**config.mk**
```make
export PLATFORM = asap7
export DESIGN_NAME = pipe_hazard_ctrl_flat
export DESIGN_NICKNAME = d
export VERILOG_FILES = /design/src/rtl/pipe_pkg.sv /design/src/rtl/pipe_hazard_ctrl_if.sv /design/src/rtl/hazard_scoreboard.sv /design/src/rtl/pipe_hazard_ctrl.sv /design/src/flat_wrapper.sv
export SDC_FILE = /design/constraint.sdc
export NUM_CORES = 1
export LEC_CHECK = 0
export BUFFER_PORTS_ARGS = -buffer_cell BUFx4_ASAP7_75t_R
export CAP_MARGIN = 20
export CORE_MARGIN = 1.2
export CORE_UTILIZATION = 50
export CORNER = TC
export DETAILED_ROUTE_END_ITERATION = 12
export PLACE_DENSITY = 0.76
export SYNTH_ARGS = -nofsm -noshare
export SYNTH_HDL_FRONTEND = slang
export SYNTH_SLANG_ARGS = --single-unit
export TNS_END_PERCENT = 5
```
**constraint.sdc**
```tcl
# times in ps, capacitances in fF
create_clock -name clk -period 500 [get_ports clk]
set_input_delay 25 -clock clk [delete_from_list [all_inputs] [get_ports clk]]
set_output_delay 25 -clock clk [all_outputs]
set_load 3 [all_outputs]
```
**src/rtl/pipe_pkg.sv**
```systemverilog
// Shared types and encodings for the pipeline hazard/forwarding controller.
package pipe_pkg;

  localparam logic [1:0] FWD_REG    = 2'b00;
  localparam logic [1:0] FWD_EXALU  = 2'b01;
  localparam logic [1:0] FWD_MEMALU = 2'b10;
  localparam logic [1:0] FWD_MEMLD  = 2'b11;

  localparam int unsigned MDU_LAT_DEFAULT = 4;

  typedef enum logic [0:0] {
    RUN,
    MDU_BUSY
  } state_e;

  typedef struct packed {
    logic       v;
    logic       wreg;
    logic       m2reg;
    logic [4:0] rn;
  } sb_entry_t;

  // EX ALU results win over anything in MEM; an EX load cannot be forwarded yet.
  function automatic logic [1:0] fwd_sel(input logic ex_hit, input logic ex_ld,
                                         input logic mem_hit, input logic mem_ld);
    logic [1:0] sel;
    sel = FWD_REG;
    if (ex_hit && !ex_ld) begin
      sel = FWD_EXALU;
    end else if (mem_hit) begin
      sel = mem_ld ? FWD_MEMLD : FWD_MEMALU;
    end
    return sel;
  endfunction

endpackage

```
**src/rtl/pipe_hazard_ctrl_if.sv**
```systemverilog
// ID-stage <-> hazard controller signal bundle.
interface pipe_hazard_ctrl_if;

  logic       id_valid;
  logic [4:0] id_rs;
  logic [4:0] id_rt;
  logic       id_use_rs;
  logic       id_use_rt;
  logic       id_wreg;
  logic       id_m2reg;
  logic [4:0] id_rn;
  logic       id_mdu;
  logic [1:0] id_pcsource;

  logic       stall;
  logic       bubble;
  logic       ex_hold;
  logic       flush;
  logic [1:0] fwda;
  logic [1:0] fwdb;

  modport master (
    output id_valid, id_rs, id_rt, id_use_rs, id_use_rt, id_wreg, id_m2reg, id_rn,
           id_mdu, id_pcsource,
    input  stall, bubble, ex_hold, flush, fwda, fwdb
  );

  modport slave (
    input  id_valid, id_rs, id_rt, id_use_rs, id_use_rt, id_wreg, id_m2reg, id_rn,
           id_mdu, id_pcsource,
    output stall, bubble, ex_hold, flush, fwda, fwdb
  );

endinterface

```
**src/rtl/hazard_scoreboard.sv**
```systemverilog
// EX/MEM destination-register scoreboard with per-source match flags.
module hazard_scoreboard
  import pipe_pkg::*;
(
  input  logic       clk,
  input  logic       rst,
  input  logic       issue,
  input  logic       hold,
  input  logic       id_wreg,
  input  logic       id_m2reg,
  input  logic [4:0] id_rn,
  input  logic [4:0] id_rs,
  input  logic [4:0] id_rt,
  input  logic       id_use_rs,
  input  logic       id_use_rt,
  output logic       ex_hit_rs,
  output logic       ex_hit_rt,
  output logic       mem_hit_rs,
  output logic       mem_hit_rt,
  output logic       ex_m2reg,
  output logic       mem_m2reg
);

  sb_entry_t ex_q, ex_d;
  sb_entry_t mem_q, mem_d;

  function automatic logic entry_match(input sb_entry_t e, input logic [4:0] src,
                                       input logic use_src);
    return e.v && e.wreg && (e.rn == src) && (src != 5'd0) && use_src;
  endfunction

  always_comb begin
    ex_d  = ex_q;
    mem_d = '0;
    if (!hold) begin
      mem_d = ex_q;
      ex_d  = '0;
      if (issue) begin
        ex_d.v     = 1'b1;
        ex_d.wreg  = id_wreg;
        ex_d.m2reg = id_m2reg;
        ex_d.rn    = id_rn;
      end
    end
  end

  always_ff @(posedge clk) begin
    if (rst) begin
      ex_q  <= '0;
      mem_q <= '0;
    end else begin
      ex_q  <= ex_d;
      mem_q <= mem_d;
    end
  end

  always_comb begin
    ex_hit_rs  = entry_match(ex_q, id_rs, id_use_rs);
    ex_hit_rt  = entry_match(ex_q, id_rt, id_use_rt);
    mem_hit_rs = entry_match(mem_q, id_rs, id_use_rs);
    mem_hit_rt = entry_match(mem_q, id_rt, id_use_rt);
    ex_m2reg   = ex_q.m2reg;
    mem_m2reg  = mem_q.m2reg;
  end

endmodule

```
**src/rtl/pipe_hazard_ctrl.sv**
```systemverilog
// Interlock and forwarding controller for the 5-stage pipeline: load-use and
// MDU stalls, ID-resolved branch flush, and operand forwarding selects.
module pipe_hazard_ctrl
  import pipe_pkg::*;
#(
  parameter int unsigned MDU_LAT = MDU_LAT_DEFAULT
) (
  input logic              clk,
  input logic              rst,
  pipe_hazard_ctrl_if.slave bus
);

  state_e     state_q, state_d;
  logic [3:0] cnt_q, cnt_d;

  logic issue;
  logic ex_hit_rs, ex_hit_rt, mem_hit_rs, mem_hit_rt;
  logic ex_m2reg, mem_m2reg;
  logic load_use;
  logic busy;

  assign busy  = (state_q == MDU_BUSY);
  assign issue = bus.id_valid && !bus.stall;

  hazard_scoreboard u_scoreboard (
    .clk        (clk),
    .rst        (rst),
    .issue      (issue),
    .hold       (busy),
    .id_wreg    (bus.id_wreg),
    .id_m2reg   (bus.id_m2reg),
    .id_rn      (bus.id_rn),
    .id_rs      (bus.id_rs),
    .id_rt      (bus.id_rt),
    .id_use_rs  (bus.id_use_rs),
    .id_use_rt  (bus.id_use_rt),
    .ex_hit_rs  (ex_hit_rs),
    .ex_hit_rt  (ex_hit_rt),
    .mem_hit_rs (mem_hit_rs),
    .mem_hit_rt (mem_hit_rt),
    .ex_m2reg   (ex_m2reg),
    .mem_m2reg  (mem_m2reg)
  );

  always_ff @(posedge clk) begin
    if (rst) begin
      state_q <= RUN;
      cnt_q   <= 4'd0;
    end else begin
      state_q <= state_d;
      cnt_q   <= cnt_d;
    end
  end

  always_comb begin
    state_d = state_q;
    cnt_d   = cnt_q;
    unique case (state_q)
      RUN: begin
        if (issue && bus.id_mdu) begin
          state_d = MDU_BUSY;
          cnt_d   = 4'(MDU_LAT - 1);
        end
      end
      MDU_BUSY: begin
        cnt_d = cnt_q - 4'd1;
        if (cnt_q == 4'd1) begin
          state_d = RUN;
        end
      end
      default: begin
        state_d = RUN;
        cnt_d   = 4'd0;
      end
    endcase
  end

  // An EX load can only be consumed from MEM, so it costs one stall cycle.
  assign load_use = (ex_hit_rs || ex_hit_rt) && ex_m2reg;

  always_comb begin
    bus.ex_hold = busy;
    bus.stall   = busy || load_use;
    bus.bubble  = !busy && load_use;
    bus.flush   = bus.id_valid && (bus.id_pcsource != 2'b00) && !bus.stall;
    bus.fwda    = fwd_sel(ex_hit_rs, ex_m2reg, mem_hit_rs, mem_m2reg);
    bus.fwdb    = fwd_sel(ex_hit_rt, ex_m2reg, mem_hit_rt, mem_m2reg);
  end

endmodule

```
**src/flat_wrapper.sv**
```systemverilog
// flat-port wrapper written by rule: the top's interface ports become plain ports
module pipe_hazard_ctrl_flat import pipe_pkg::*;
#(
  parameter int unsigned MDU_LAT = MDU_LAT_DEFAULT
)
  (clk, rst, bus_id_valid, bus_id_rs, bus_id_rt, bus_id_use_rs, bus_id_use_rt, bus_id_wreg, bus_id_m2reg, bus_id_rn, bus_id_mdu, bus_id_pcsource, bus_stall, bus_bubble, bus_ex_hold, bus_flush, bus_fwda, bus_fwdb);
  pipe_hazard_ctrl_if bus_i ();
  input logic clk;
  input logic rst;
  input wire logic [$bits(bus_i.id_valid)-1:0] bus_id_valid;
  input wire logic [$bits(bus_i.id_rs)-1:0] bus_id_rs;
  input wire logic [$bits(bus_i.id_rt)-1:0] bus_id_rt;
  input wire logic [$bits(bus_i.id_use_rs)-1:0] bus_id_use_rs;
  input wire logic [$bits(bus_i.id_use_rt)-1:0] bus_id_use_rt;
  input wire logic [$bits(bus_i.id_wreg)-1:0] bus_id_wreg;
  input wire logic [$bits(bus_i.id_m2reg)-1:0] bus_id_m2reg;
  input wire logic [$bits(bus_i.id_rn)-1:0] bus_id_rn;
  input wire logic [$bits(bus_i.id_mdu)-1:0] bus_id_mdu;
  input wire logic [$bits(bus_i.id_pcsource)-1:0] bus_id_pcsource;
  output wire logic [$bits(bus_i.stall)-1:0] bus_stall;
  output wire logic [$bits(bus_i.bubble)-1:0] bus_bubble;
  output wire logic [$bits(bus_i.ex_hold)-1:0] bus_ex_hold;
  output wire logic [$bits(bus_i.flush)-1:0] bus_flush;
  output wire logic [$bits(bus_i.fwda)-1:0] bus_fwda;
  output wire logic [$bits(bus_i.fwdb)-1:0] bus_fwdb;
  assign bus_i.id_valid = bus_id_valid;
  assign bus_i.id_rs = bus_id_rs;
  assign bus_i.id_rt = bus_id_rt;
  assign bus_i.id_use_rs = bus_id_use_rs;
  assign bus_i.id_use_rt = bus_id_use_rt;
  assign bus_i.id_wreg = bus_id_wreg;
  assign bus_i.id_m2reg = bus_id_m2reg;
  assign bus_i.id_rn = bus_id_rn;
  assign bus_i.id_mdu = bus_id_mdu;
  assign bus_i.id_pcsource = bus_id_pcsource;
  assign bus_stall = bus_i.stall;
  assign bus_bubble = bus_i.bubble;
  assign bus_ex_hold = bus_i.ex_hold;
  assign bus_flush = bus_i.flush;
  assign bus_fwda = bus_i.fwda;
  assign bus_fwdb = bus_i.fwdb;
  pipe_hazard_ctrl #(.MDU_LAT(MDU_LAT)) u_core (.clk(clk), .rst(rst), .bus(bus_i));
endmodule
```
==> metrics.md, run 1 <==
| Metric | Value |
|---|---|
| Sequential Power Share | 49.3% |
| Largest family of logic cells by synthesized area | simple AND/OR/NAND/NOR gates |
| Crit Path Class | flop to primary output |
| DP HPWL | 281 um |
| Row cnt | 21 |
| Die width | 8.38 um |
| Final wirelength | 340 um |
| Area fraction of the dominant cell type after synthesis | 34.2% |
| Largest net degree at the start of global routing | 20 |
| Worst hold path type | input port to flop |
| # clock sinks | 21 |
| Top-count cell post-synth | DFFHQNx1 |
| Simple-Gate Fraction of Synth Area | 23.7% |
| Buffers on Ports | 32 |
| Static Leak | 18.9 nW |
| Post-cts resize count | 0 |
| Mapped Cells | 125 |
| Mapped Area | 17.9 um2 |
| Combinational share of power | 25.1% |
| Top cells by area, synth | DFFHQNx1 34%, XNOR2x2 8.1%, XOR2x2 6.3% |
| Wirelength per Cell | 1.65 um |
| Die area | 70.2 um2 |
| Vias per Instance | 6.30 |
| Core box area | 33.4 um2 |
| P_int | 0.0856 mW |
| CTS Buffer Depth | 2 |
| DR iter-0 viols | 19 |
| Final setup vio count | 0 |
| RSZ-0062 raised after global routing | no |
| Sum Neg Setup Slack | 0 ps |
| Adder-Cell Fraction of Synth Area | 0% |
| Synth unique cells | 30 |
| Initial Utilization | 53.6% |
| Fin crit period | 360 ps |
| CTS Hold Bufs | 3 |
| Global-route wire length before repair | 552 um |
| GRT Overall Usage | 6.28% |
| Ys Warns | 1 |
| Pwr Density | 5090 nW/um2 |
| Avg Cell Area, Syn | 0.143 um2 |
| Sw Ratio | 26.7% |
| Clock-pin slew on the worst setup and hold paths | 38 ps |
| CTS root buf | BUFx2 |
| Worst EP arrival | 335 ps |
| Post-synthesis sequential area ratio | 34.2% |
| GR Overflow Total | 0 |
| Final worst-path cycle share | 72.0% |
| NetSw | 0.0313 mW |
| Total iterations of the first detailed-routing run | 3 |
| Diode count | 0 |
| CTS tree | done |
| Worst Path Max Fanout | 13 |
| H-tree levels | 1 |
| CP endpoint kind | primary output |
| Worst setup SP type | flop |
| Nets | 190 |
| Vias | 1297 |
| # Max-Cap Violations | 0 |
| Boundary Pins | 33 |
| Req. time, crit path | 475 ps |
| FF+latch count, synth | 21 |
| Fraction of layout cells with a size suffix above 1 | 43.3% |
| Post-route ant nets | 0 |
| Worst-Margin Slew | 119 ps |
| Clock Latency Late Sink | 48 ps |
| Hold Vio Cnt, Final | 0 |
| Final Slew Violations | 0 |
| Compound-Gate Fraction of Synth Area | 18.3% |
| Synthesis-to-layout area growth | 28.3% |
| Post-CTS Setup Inserts | 0 |
| Post-synth ARST share | 0% |
| Die Y-Extent | 8.38 um |
| Worst clock skew | 5.51 ps |
| Post-synth top cells | 21 x DFFHQNx1, 12 x AND3x1, 12 x INVx1, 9 x XNOR2x2 |
| Placed Cells | 196 |
| Relative slew margins | 62.9% |
| Gpl congestion | 0.505 |
| Synthesized Nets | 150 |
| Clk pwr share | 25.5% |
| Peak supply drop | 2690 uV |
| Leading area contributor after synthesis | DFFHQNx1 |
| Non-Filler Instances | 206 |
| Status | complete, no violations |
| Residual DRC | 0 |
| Xor/xnor share of the synthesized area | 19.2% |
| Top_reg_cell synth | DFFHQNx1 |
| TritonCTS buffer count | 3 |
| Vias in the first global route | 1276 |
| Fmax achieved | 2780 MHz |
==> layout make-up <==
class | instances | area, um2
multi-input cells | 89 | 10.9
repair buffers | 38 | 3.70
inverters | 12 | 0.525
clock buffers | 4 | 0.423
fillers | 198 | 10.4
well taps | 42 | 1.22
flip-flops and latches | 21 | 6.12
==> critical path, stage by stage, from the launching register on <==
cell and delay (ps):
DFFHQNx1 78, XOR2x1 33, AND5x2 45, AOI22x1 18, OA211x2 54, OA21x2 28, BUFx4 28
==> path summary, 6_finish.rpt <==
path | from | to | slack [ps] | cells past startpoint
max | u_core.u_scoreboard.ex_q[0] | bus_flush | 140 | 6
min | bus_id_rn[4] | u_core.u_scoreboard.ex_q[4] | 4 | 2
max reg2reg | u_core.bus.ex_hold | u_core.cnt_q[3] | 221 | 6
min reg2reg | u_core.u_scoreboard.ex_q[6] | u_core.u_scoreboard.mem_q[6] | 64 | 2
==> sequential cells by signal, indices dropped and copies added (netlist names) <==
name	count
u_core.u_scoreboard.mem_q	7
u_core.u_scoreboard.mem_m2reg	1
u_core.bus.ex_hold	1
u_core.u_scoreboard.ex_m2reg	1
u_core.cnt_q	4
u_core.u_scoreboard.ex_q	7
==> routing by layer <==
layer | vias to the layer above | part of all wire (%) | track usage [%] | wire [um]
M2 | 681 | 37 | 14.0 | 127
M7 | - | 0 | 0 | 0
M6 | 0 | 0 | 0 | 0
M5 | 0 | 5.6 | 3.02 | 19
M1 | 524 | - | - | -
M3 | 75 | 46 | 11.7 | 158
M4 | 17 | 10 | 2.32 | 34
==> per-stage QoR <==
stage | power, mW | hold slack, ps | utilization, % | setup WS (ps) | instance area [um2]
floorplan | 0.0792 | 20.7 | - | 230 | 17.9
global placement | 0.0880 | 49.5 | 66.2 | 204 | 22.1
detailed placement | 0.0884 | 49.9 | 66.2 | 199 | 22.1
CTS | 0.117 | 0.138 | 68.1 | 139 | 22.7
global route | 0.120 | 1.50 | 68.8 | 127 | 22.9
finish | 0.117 | 3.71 | 68.8 | 140 | 22.9
==> logic make-up after synthesis <==
logic type                count (synthesis)
xor gates and xnor gates                 21
buffers and inverters                    15
and+or+nand+nor                          43
DFF                                      21
AOI/OAI and AO/OA                        25
==> power groups by stage <==
stage / Clock [mW] / Combinational, mW / Sequential (mW)
2_1_floorplan: 0 / 0.0205 / 0.0587
3_3_place_gp: 0 / 0.0283 / 0.0598
3_5_place_dp: 0 / 0.0285 / 0.0598
4_1_cts: 0.0301 / 0.0290 / 0.0576
5_1_grt: 0.0317 / 0.0307 / 0.0579
6_report: 0.0298 / 0.0294 / 0.0576
==> placed cells by master, fill, tap and decap left out <==
| master | instances |
|---|---|
| OA211x2 | 2 |
| INVx1 | 12 |
| BUFx2 | 9 |
| XOR2x2 | 7 |
| XNOR2x2 | 9 |
| AND5x1 | 1 |
| OAI22x1 | 3 |
| OR5x1 | 3 |
| OR3x1 | 3 |
| OAI21x1 | 1 |
| AND3x2 | 1 |
| XOR2x1 | 5 |
| AO31x2 | 1 |
| AND5x2 | 1 |
| NAND3x1 | 1 |
| AOI22x1 | 1 |
| AOI211x1 | 3 |
| BUFx4 | 32 |
| OA21x2 | 4 |
| AO32x1 | 8 |
| BUFx10 | 1 |
| NOR2x1 | 5 |
| AND3x1 | 12 |
| OR2x2 | 1 |
| DFFHQNx1 | 21 |
| NAND2x1 | 8 |
| AO21x1 | 1 |
| AO22x2 | 1 |
| AND2x2 | 2 |
| AND4x1 | 2 |
| OR4x1 | 3 |
No activity file was read; power rests on OpenSTA's default activity.
==> inputs of run 2 (changes only) <==
- ABC_AREA: not set -> 1
- PLACE_DENSITY: 0.76 -> 0.75
- clock period: 500 -> 340 ps (I/O delays scaled with it)
==> run 2 against run 1 <==
Compared with the run above: combinational power increased by 68%; critical endpoint unchanged; die area increased by 9.8%; sequential power increased by 43%; clock power increased by 13%; power increased by 42%; largest power group unchanged; clock-buffer cell count unchanged; first-iteration DRC count increased by 32%; critical path depth increased by 2; non-clock buffer count increased by 11.
==> metrics.md, run 2 <==
| Metric | Value |
|---|---|
| Residual DRC | 0 (unchanged) |
| Boundary Pins | 33 (unchanged) |
| Relative slew margins | 74.7% (was 62.9%) |
| Synthesized Nets | 189 (was 150) |
| Fillers | 221 (was 198) |
| Vias in the first global route | 1423 (was 1276) |
| Ys Warns | 1 (unchanged) |
| Dpl ws | 32.8 ps (was 199 ps) |
| Row cnt | 23 (was 21) |
| Post-synthesis sequential area ratio | 30.1% (was 34.2%) |
| CP endpoint kind | primary output (unchanged) |
| Vias per Instance | 5.72 (was 6.30) |
| Status | complete, no violations (unchanged) |
| Req. time, crit path | 323 ps (was 475 ps) |
| H-tree levels | 1 (unchanged) |
| Gpl congestion | 0.508 (was 0.505) |
| CP Buf/Inv Count | 1 (unchanged) |
| Most common cell after layout, fill and taps aside | BUFx4 (unchanged) |
| Synthesis-to-layout area growth | 27.8% (was 28.3%) |
| R2r startpoint | u_core.u_scoreboard.ex_q[1] (was u_core.bus.ex_hold) |
| CTS root buf | BUFx2 (unchanged) |
| TritonCTS buffer count | 3 (unchanged) |
| FF+latch count, synth | 21 (unchanged) |
| Largest net degree at the start of global routing | 13 (was 20) |
| DP HPWL | 321 um (was 281 um) |
| Crit Path Class | flop to primary output (unchanged) |
| Final wirelength | 385 um (was 340 um) |
| Fraction of layout cells with a size suffix above 1 | 41.4% (was 43.3%) |
| Final Power | 0.166 mW (was 0.117 mW) |
| Pwr Density | 6360 nW/um2 (was 5090 nW/um2) |
| Fin crit period | 329 ps |
| Hold slack | 6.82 ps (was 3.71 ps) |
| Peak supply drop | 2100 uV (was 2690 uV) |
| Final Slew Violations | 0 (unchanged) |
| Mapped Area | 20.4 um2 (was 17.9 um2) |
| Worst setup SP type | flop (unchanged) |
| GR Overflow Total | 0 (unchanged) |
| Die Y-Extent | 8.78 um (was 8.38 um) |
| Wirelength per Cell | 1.50 um (was 1.65 um) |
| Worst hold path type | input port to flop (unchanged) |
| Worst Setup SP | u_core.u_scoreboard.ex_q[1] (was u_core.u_scoreboard.ex_q[0]) |
| # clock sinks | 21 (unchanged) |
| Nets | 236 (was 190) |
| Slowest CP cell | DFFHQNx2 (was DFFHQNx1) |
| Post-synth top cells | 24 x INVx1, 21 x DFFHQNx1, 21 x NAND2x1, 16 x NOR2x1, 12 x AND3x1 (was 21 x DFFHQNx1, 12 x AND3x1, 12 x INVx1, 9 x XNOR2x2) |
| Global-route wire length before repair | 640 um (was 552 um) |
| Most frequent cells in the layout | 32 x BUFx4, 24 x INVx1, 21 x NAND2x1 (was 32 x BUFx4, 21 x DFFHQNx1, 12 x INVx1, 12 x AND3x1) |
| Vias | 1464 (was 1297) |
| CTS tree | done (unchanged) |
| Worst EP arrival | 312 ps (was 335 ps) |
| Crit-path cells | XNOR2x2 -> NOR2x1 -> NAND2x1 -> NOR2x1 -> OAI21x1 -> AND3x4 -> OA21x2 -> BUFx4 (was XOR2x1 -> AND5x2 -> AOI22x1 -> OA211x2 -> OA21x2 -> BUFx4) |
| Buffers on Ports | 32 (unchanged) |
| CP delay by family, top | simple AND/OR/NAND/NOR gates (was compound AO/OA/AOI/OAI gates) |
| Diode count | 0 (unchanged) |
| Die width | 8.78 um (was 8.38 um) |
| Fmax achieved | 3040 MHz |
| Total iterations of the first detailed-routing run | 2 (was 3) |
| Worst-Margin Slew | 80.9 ps (was 119 ps) |
| GRT Overall Usage | 6.47% (was 6.28%) |
| Avg Cell Area, Syn | 0.124 um2 (was 0.143 um2) |
| Cell mode on critical path | NOR2x1 |
| Area fraction of the dominant cell type after synthesis | 30.1% (was 34.2%) |
| Post-synth ARST share | 0% (unchanged) |
| Final setup vio count | 0 (unchanged) |
| Largest regs | u_core.u_scoreboard.ex_q x7, u_core.u_scoreboard.mem_q x7, u_core.cnt_q x4 (unchanged) |
| Worst clock skew | 3.82 ps (was 5.51 ps) |
| Worst Path Max Fanout | 5 (was 13) |
| Top cells by area, synth | DFFHQNx1 30%, NAND2x1 9.0%, NOR2x1 6.9% (was DFFHQNx1 34%, XNOR2x2 8.1%, XOR2x2 6.3%) |
| Hold_sp | rst (was bus_id_rn[4]) |
| Final worst-path cycle share | 96.9% |
| Static Leak | 22.4 nW (was 18.9 nW) |
| CTS Buffer Depth | 2 (unchanged) |
| Leading area contributor after synthesis | DFFHQNx1 (unchanged) |
| Post-route ant nets | 0 (unchanged) |
| Core box area | 39.2 um2 (was 33.4 um2) |
| Non-Filler Instances | 256 (was 206) |
| Max incr delay on CP | 78 ps (about the same) |
| Clock-pin slew on the worst setup and hold paths | 34 ps (was 38 ps) |
| Mapped Cells | 164 (was 125) |
| Clock Latency Late Sink | 47 ps (was 48 ps) |
| Top-count cell post-synth | INVx1 (was DFFHQNx1) |
| Initial Utilization | 51.9% (was 53.6%) |
| Layout Utilization | 66.4% (was 68.8%) |
| # Max-Cap Violations | 0 (unchanged) |
| Final setup margin | 10.5 ps (was 140 ps) |
| Top_reg_cell synth | DFFHQNx1 (unchanged) |
| Placed Cells | 238 (was 196) |
| DR iter-0 viols | 25 (was 19) |
| Synth unique cells | 24 (was 30) |
| Hold Vio Cnt, Final | 0 (unchanged) |
| Die area | 77.1 um2 (was 70.2 um2) |
run 2: cell count changes in the layout (fill, tap and decap cells not counted), moves of 4 or more:
cell / before / now
AOI21x1: 0 / 10
BUFx3: 0 / 8
NAND2x1: 8 / 21
BUFx2: 9 / 13
AO32x1: 8 / 2
INVx1: 12 / 24
XOR2x1: 5 / 0
OAI21x1: 1 / 5
NOR2x1: 5 / 16
OA211x2: 2 / 6
run 2: where the power goes:
| group | switching (mW) | total, mW | internal, mW |
|---|---|---|---|
| combinational | 0.0228 | 0.0494 | 0.0266 |
| clock | 0.0218 | 0.0338 | 0.0120 |
| sequential | 0.00477 | 0.0824 | 0.0776 |
| total | 0.0493 | 0.166 | 0.116 |
run 2: repair_timing:
item / CTS / global route
hold buffers: 9 / 0
resized for setup: 3 / 1
setup endpoints to repair: 1 / 1
setup buffers: 1 / 4
hold endpoints to repair: 8 / 0
pin swaps: 0 / 2
run 2: cell families (layout without fill, tap and decap cells):
logic type	Yosys count	count (layout)	share of synthesized area [%]
DFF	21	21	30.1
xor gates and xnor gates	17	17	13.5
buffers and inverters	31	77	8.73
and+or+nand+nor	60	60	27.2
AOI/OAI and AO/OA	35	35	20.5
run 2: layout make-up:
| cell class | count | area [um2] | share of cell area [%] |
|---|---|---|---|
| timing repair buffer | 49 | 4.62 | 17.7 |
| inverter | 24 | 1.05 | 4.03 |
| tap | 46 | 1.34 | 5.15 |
| multi-input combinational | 112 | 12.6 | 48.3 |
| clock buffer | 4 | 0.292 | 1.12 |
| sequential | 21 | 6.15 | 23.6 |
run 2: tightest hold or removal path, stage by stage:
cell and delay, ps:
BUFx2 13, BUFx4 30, AOI21x1 11
run 2: metal layers:
layer / vias up / track usage, % / share of wire (%) / routed length [um]
M3: 57 / 12.3 / 46 / 179
M2: 766 / 14.3 / 42 / 160
M1: 627 / - / - / -
M6: 0 / 0 / 0 / 0
M7: - / 0 / 0 / 0
M4: 14 / 2.35 / 7.3 / 28
M5: 0 / 2.72 / 3.9 / 15
run 2: worst paths after layout:
kind	to	slack, ps	depth (start not counted)
setup reg to reg	u_core.u_scoreboard.ex_q[1]	42	10
hold / removal	u_core.u_scoreboard.ex_q[0]	7	3
hold reg to reg	u_core.u_scoreboard.mem_q[6]	62	2
setup / recovery	bus_flush	11	8
run 2: stage by stage:
step / TNS [ps] / instance area (um2)
2_1_floorplan: 0 / 20.4
3_3_place_gp: 0 / 24.5
3_5_place_dp: 0 / 24.5
4_1_cts: 0 / 25.7
5_1_grt: -0.651 / 26.0
6_report: 0 / 26.0
==> inputs of run 3 (changes only) <==
- ABC_AREA: 1 -> not set
- PLACE_DENSITY: 0.75 -> 0.76
==> run 3 against run 2 <==
Compared with the run above: first-iteration DRC count fell by 68%; global-route usage fell by 0.14 points; clock power fell by 3%; power fell by 1.5%; wire length fell by 11%; sequential power rose by 2%; clock-buffer cell count did not move; non-clock buffer count fell by 3; setup slack improved by 9.4 ps; register-to-register slack improved by 12 ps; critical path depth fell by 2; clock skew barely moved.
==> metrics.md, run 3 (synthesis gave the netlist of run 1 again) <==
| Metric | Value |
|---|---|
| NetSw | 0.0449 mW (was 0.0493 mW) |
| Worst-Margin Slew | 113 ps (was 80.9 ps) |
| DR iter-0 viols | 8 (was 25) |
| Fillers | 189 (was 221) |
| Vias | 1350 (was 1464) |
| Final Power | 0.163 mW (was 0.166 mW) |
| Final setup vio count | 0 (unchanged) |
| Clock Latency Late Sink | 47 ps (about the same) |
| Vias per Instance | 6.31 (was 5.72) |
| H-tree levels | 1 (unchanged) |
| GR Overflow Total | 0 (unchanged) |
| Worst hold path type | input port to flop (unchanged) |
| Die Y-Extent | 8.38 um (was 8.78 um) |
| P_int | 0.118 mW (was 0.116 mW) |
| Core box area | 33.4 um2 (was 39.2 um2) |
| CTS root buf | BUFx2 (unchanged) |
| Combinational share of power | 28.4% (was 29.8%) |
| Largest net degree at the start of global routing | 20 (was 13) |
| Die area | 70.2 um2 (was 77.1 um2) |
| # clock sinks | 21 (unchanged) |
| DP HPWL | 285 um (was 321 um) |
| Fmax achieved | 3120 MHz (was 3040 MHz) |
| RSZ-0062 raised after global routing | no |
| Reg2Reg Setup Slack | 54 ps (was 42 ps) |
| Die width | 8.38 um (was 8.78 um) |
| Fraction of layout cells with a size suffix above 1 | 45.9% (was 41.4%) |
| Worst Path Max Fanout | 3 (was 5) |
| GRT Overall Usage | 6.33% (was 6.47%) |
| Status | complete, no violations (unchanged) |
| Peak supply drop | 4200 uV (was 2100 uV) |
| Most common cell after layout, fill and taps aside | BUFx4 (unchanged) |
| Diode count | 0 (unchanged) |
| Vias in the first global route | 1327 (was 1423) |
| Final wirelength | 344 um (was 385 um) |
| Final worst-path cycle share | 94.1% (was 96.9%) |
| Sequential Power Share | 51.4% (was 49.7%) |
| CTS tree | done (unchanged) |
| Sum Neg Setup Slack | 0 ps (unchanged) |
| Hold Vio Cnt, Final | 0 (unchanged) |
| Relative slew margins | 64.8% (was 74.7%) |
| Largest regs | u_core.u_scoreboard.ex_q x7, u_core.u_scoreboard.mem_q x7, u_core.cnt_q x4 (unchanged) |
| Nets | 198 (was 236) |
| Worst clock skew | 3.84 ps (was 3.82 ps) |
| Global-route wire length before repair | 563 um (was 640 um) |
| Row cnt | 21 (was 23) |
| Gpl congestion | 0.510 (was 0.508) |
| Sw Ratio | 27.5% (was 29.8%) |
| Req. time, crit path | 323 ps (about the same) |
| Post-route ant nets | 0 (unchanged) |
| Pwr Density | 6960 nW/um2 (was 6360 nW/um2) |
| Initial Utilization | 53.6% (was 51.9%) |
| Clk pwr share | 20.2% (was 20.4%) |
| Crit Path Class | flop to primary output (unchanged) |
| Buffers on Ports | 32 (unchanged) |
| # Max-Cap Violations | 0 (unchanged) |
| Synthesis-to-layout area growth | 31.0% (was 27.8%) |
| Worst setup SP type | flop (unchanged) |
| Residual DRC | 0 (unchanged) |
| Total iterations of the first detailed-routing run | 2 (unchanged) |
| Wirelength per Cell | 1.61 um (was 1.50 um) |
| Worst EP arrival | 303 ps (was 312 ps) |
| CP endpoint kind | primary output (unchanged) |
| Clock-pin slew on the worst setup and hold paths | 34 ps (about the same) |
| Static Leak | 19.4 nW (was 22.4 nW) |
| Most frequent cells in the layout | 32 x BUFx4, 21 x DFFHQNx1, 15 x BUFx2 (was 32 x BUFx4, 24 x INVx1, 21 x NAND2x1) |
| Fin crit period | 320 ps (was 329 ps) |
| Boundary Pins | 33 (unchanged) |
| Final Slew Violations | 0 (unchanged) |
| TritonCTS buffer count | 3 (unchanged) |
| CTS Buffer Depth | 2 (unchanged) |
## run 3: timing repair
action | 4_1_cts | 5_1_grt
hold buffers | 10 | 1
gates resized for setup | 0 | 0
setup endpoints to repair | 1 | 0
setup buffers | 2 | 0
hold endpoints to repair | 10 | 1
## run 3: critical path, stage by stage, from the launching register on
cell and delay (ps):
DFFHQNx1 73, XOR2x1 33, AND5x2 46, AOI22x1 18, OA211x2 38, OA21x2 20, BUFx4 28
## run 3: final timing paths
kind / start / endpoint / cells after the start
max reg2reg: u_core.u_scoreboard.ex_q[2] / u_core.cnt_q[3] / 7
min: bus_id_mdu / u_core.cnt_q[2] / 3
min reg2reg: u_core.u_scoreboard.ex_q[6] / u_core.u_scoreboard.mem_q[6] / 2
max: u_core.u_scoreboard.ex_q[2] / bus_flush / 6
## run 3: final cells by class
| cell class | instances | area (um2) | share of cell area [%] |
|---|---|---|---|
| multi-input combinational | 89 | 10.9 | 46.7 |
| sequential | 21 | 6.12 | 26.1 |
| timing repair buffer | 46 | 4.33 | 18.5 |
| tap | 42 | 1.22 | 5.22 |
| inverter | 12 | 0.525 | 2.24 |
| clock buffer | 4 | 0.292 | 1.24 |
## run 3: metrics by stage
stage               hold WS (ps)  utilization [%]  instances  setup slack, ps  instance area, um2
floorplan                   12.7                -        125             78.1                17.9
global placement            41.7             66.4        197             51.7                22.2
detailed placement          42.1             66.4        197             49.0                22.2
CTS                        0.886             70.0        213             20.4                23.4
global route                7.13             70.2        214             8.07                23.4
finish                      8.70             70.2        214             19.9                23.4
## run 3: power groups by stage
| stage | combinational (mW) | sequential (mW) | clock [mW] |
|---|---|---|---|
| 6_report | 0.0463 | 0.0839 | 0.0329 |
| 5_1_grt | 0.0483 | 0.0842 | 0.0360 |
| 4_1_cts | 0.0462 | 0.0838 | 0.0331 |
| 3_5_place_dp | 0.0433 | 0.0871 | 0 |
| 3_3_place_gp | 0.0428 | 0.0871 | 0 |
| 2_1_floorplan | 0.0302 | 0.0863 | 0 |
## run 3: routing by layer
metal / routed length (um) / up-vias / part of all wire, % / track usage, %
M1: - / 540 / - / -
M2: 125 / 700 / 36 / 13.5
M3: 161 / 92 / 47 / 12.4
M4: 39 / 18 / 11 / 2.44
M5: 17 / 0 / 4.9 / 2.78
M6: 0 / 0 / 0 / 0
M7: 0 / - / 0 / 0
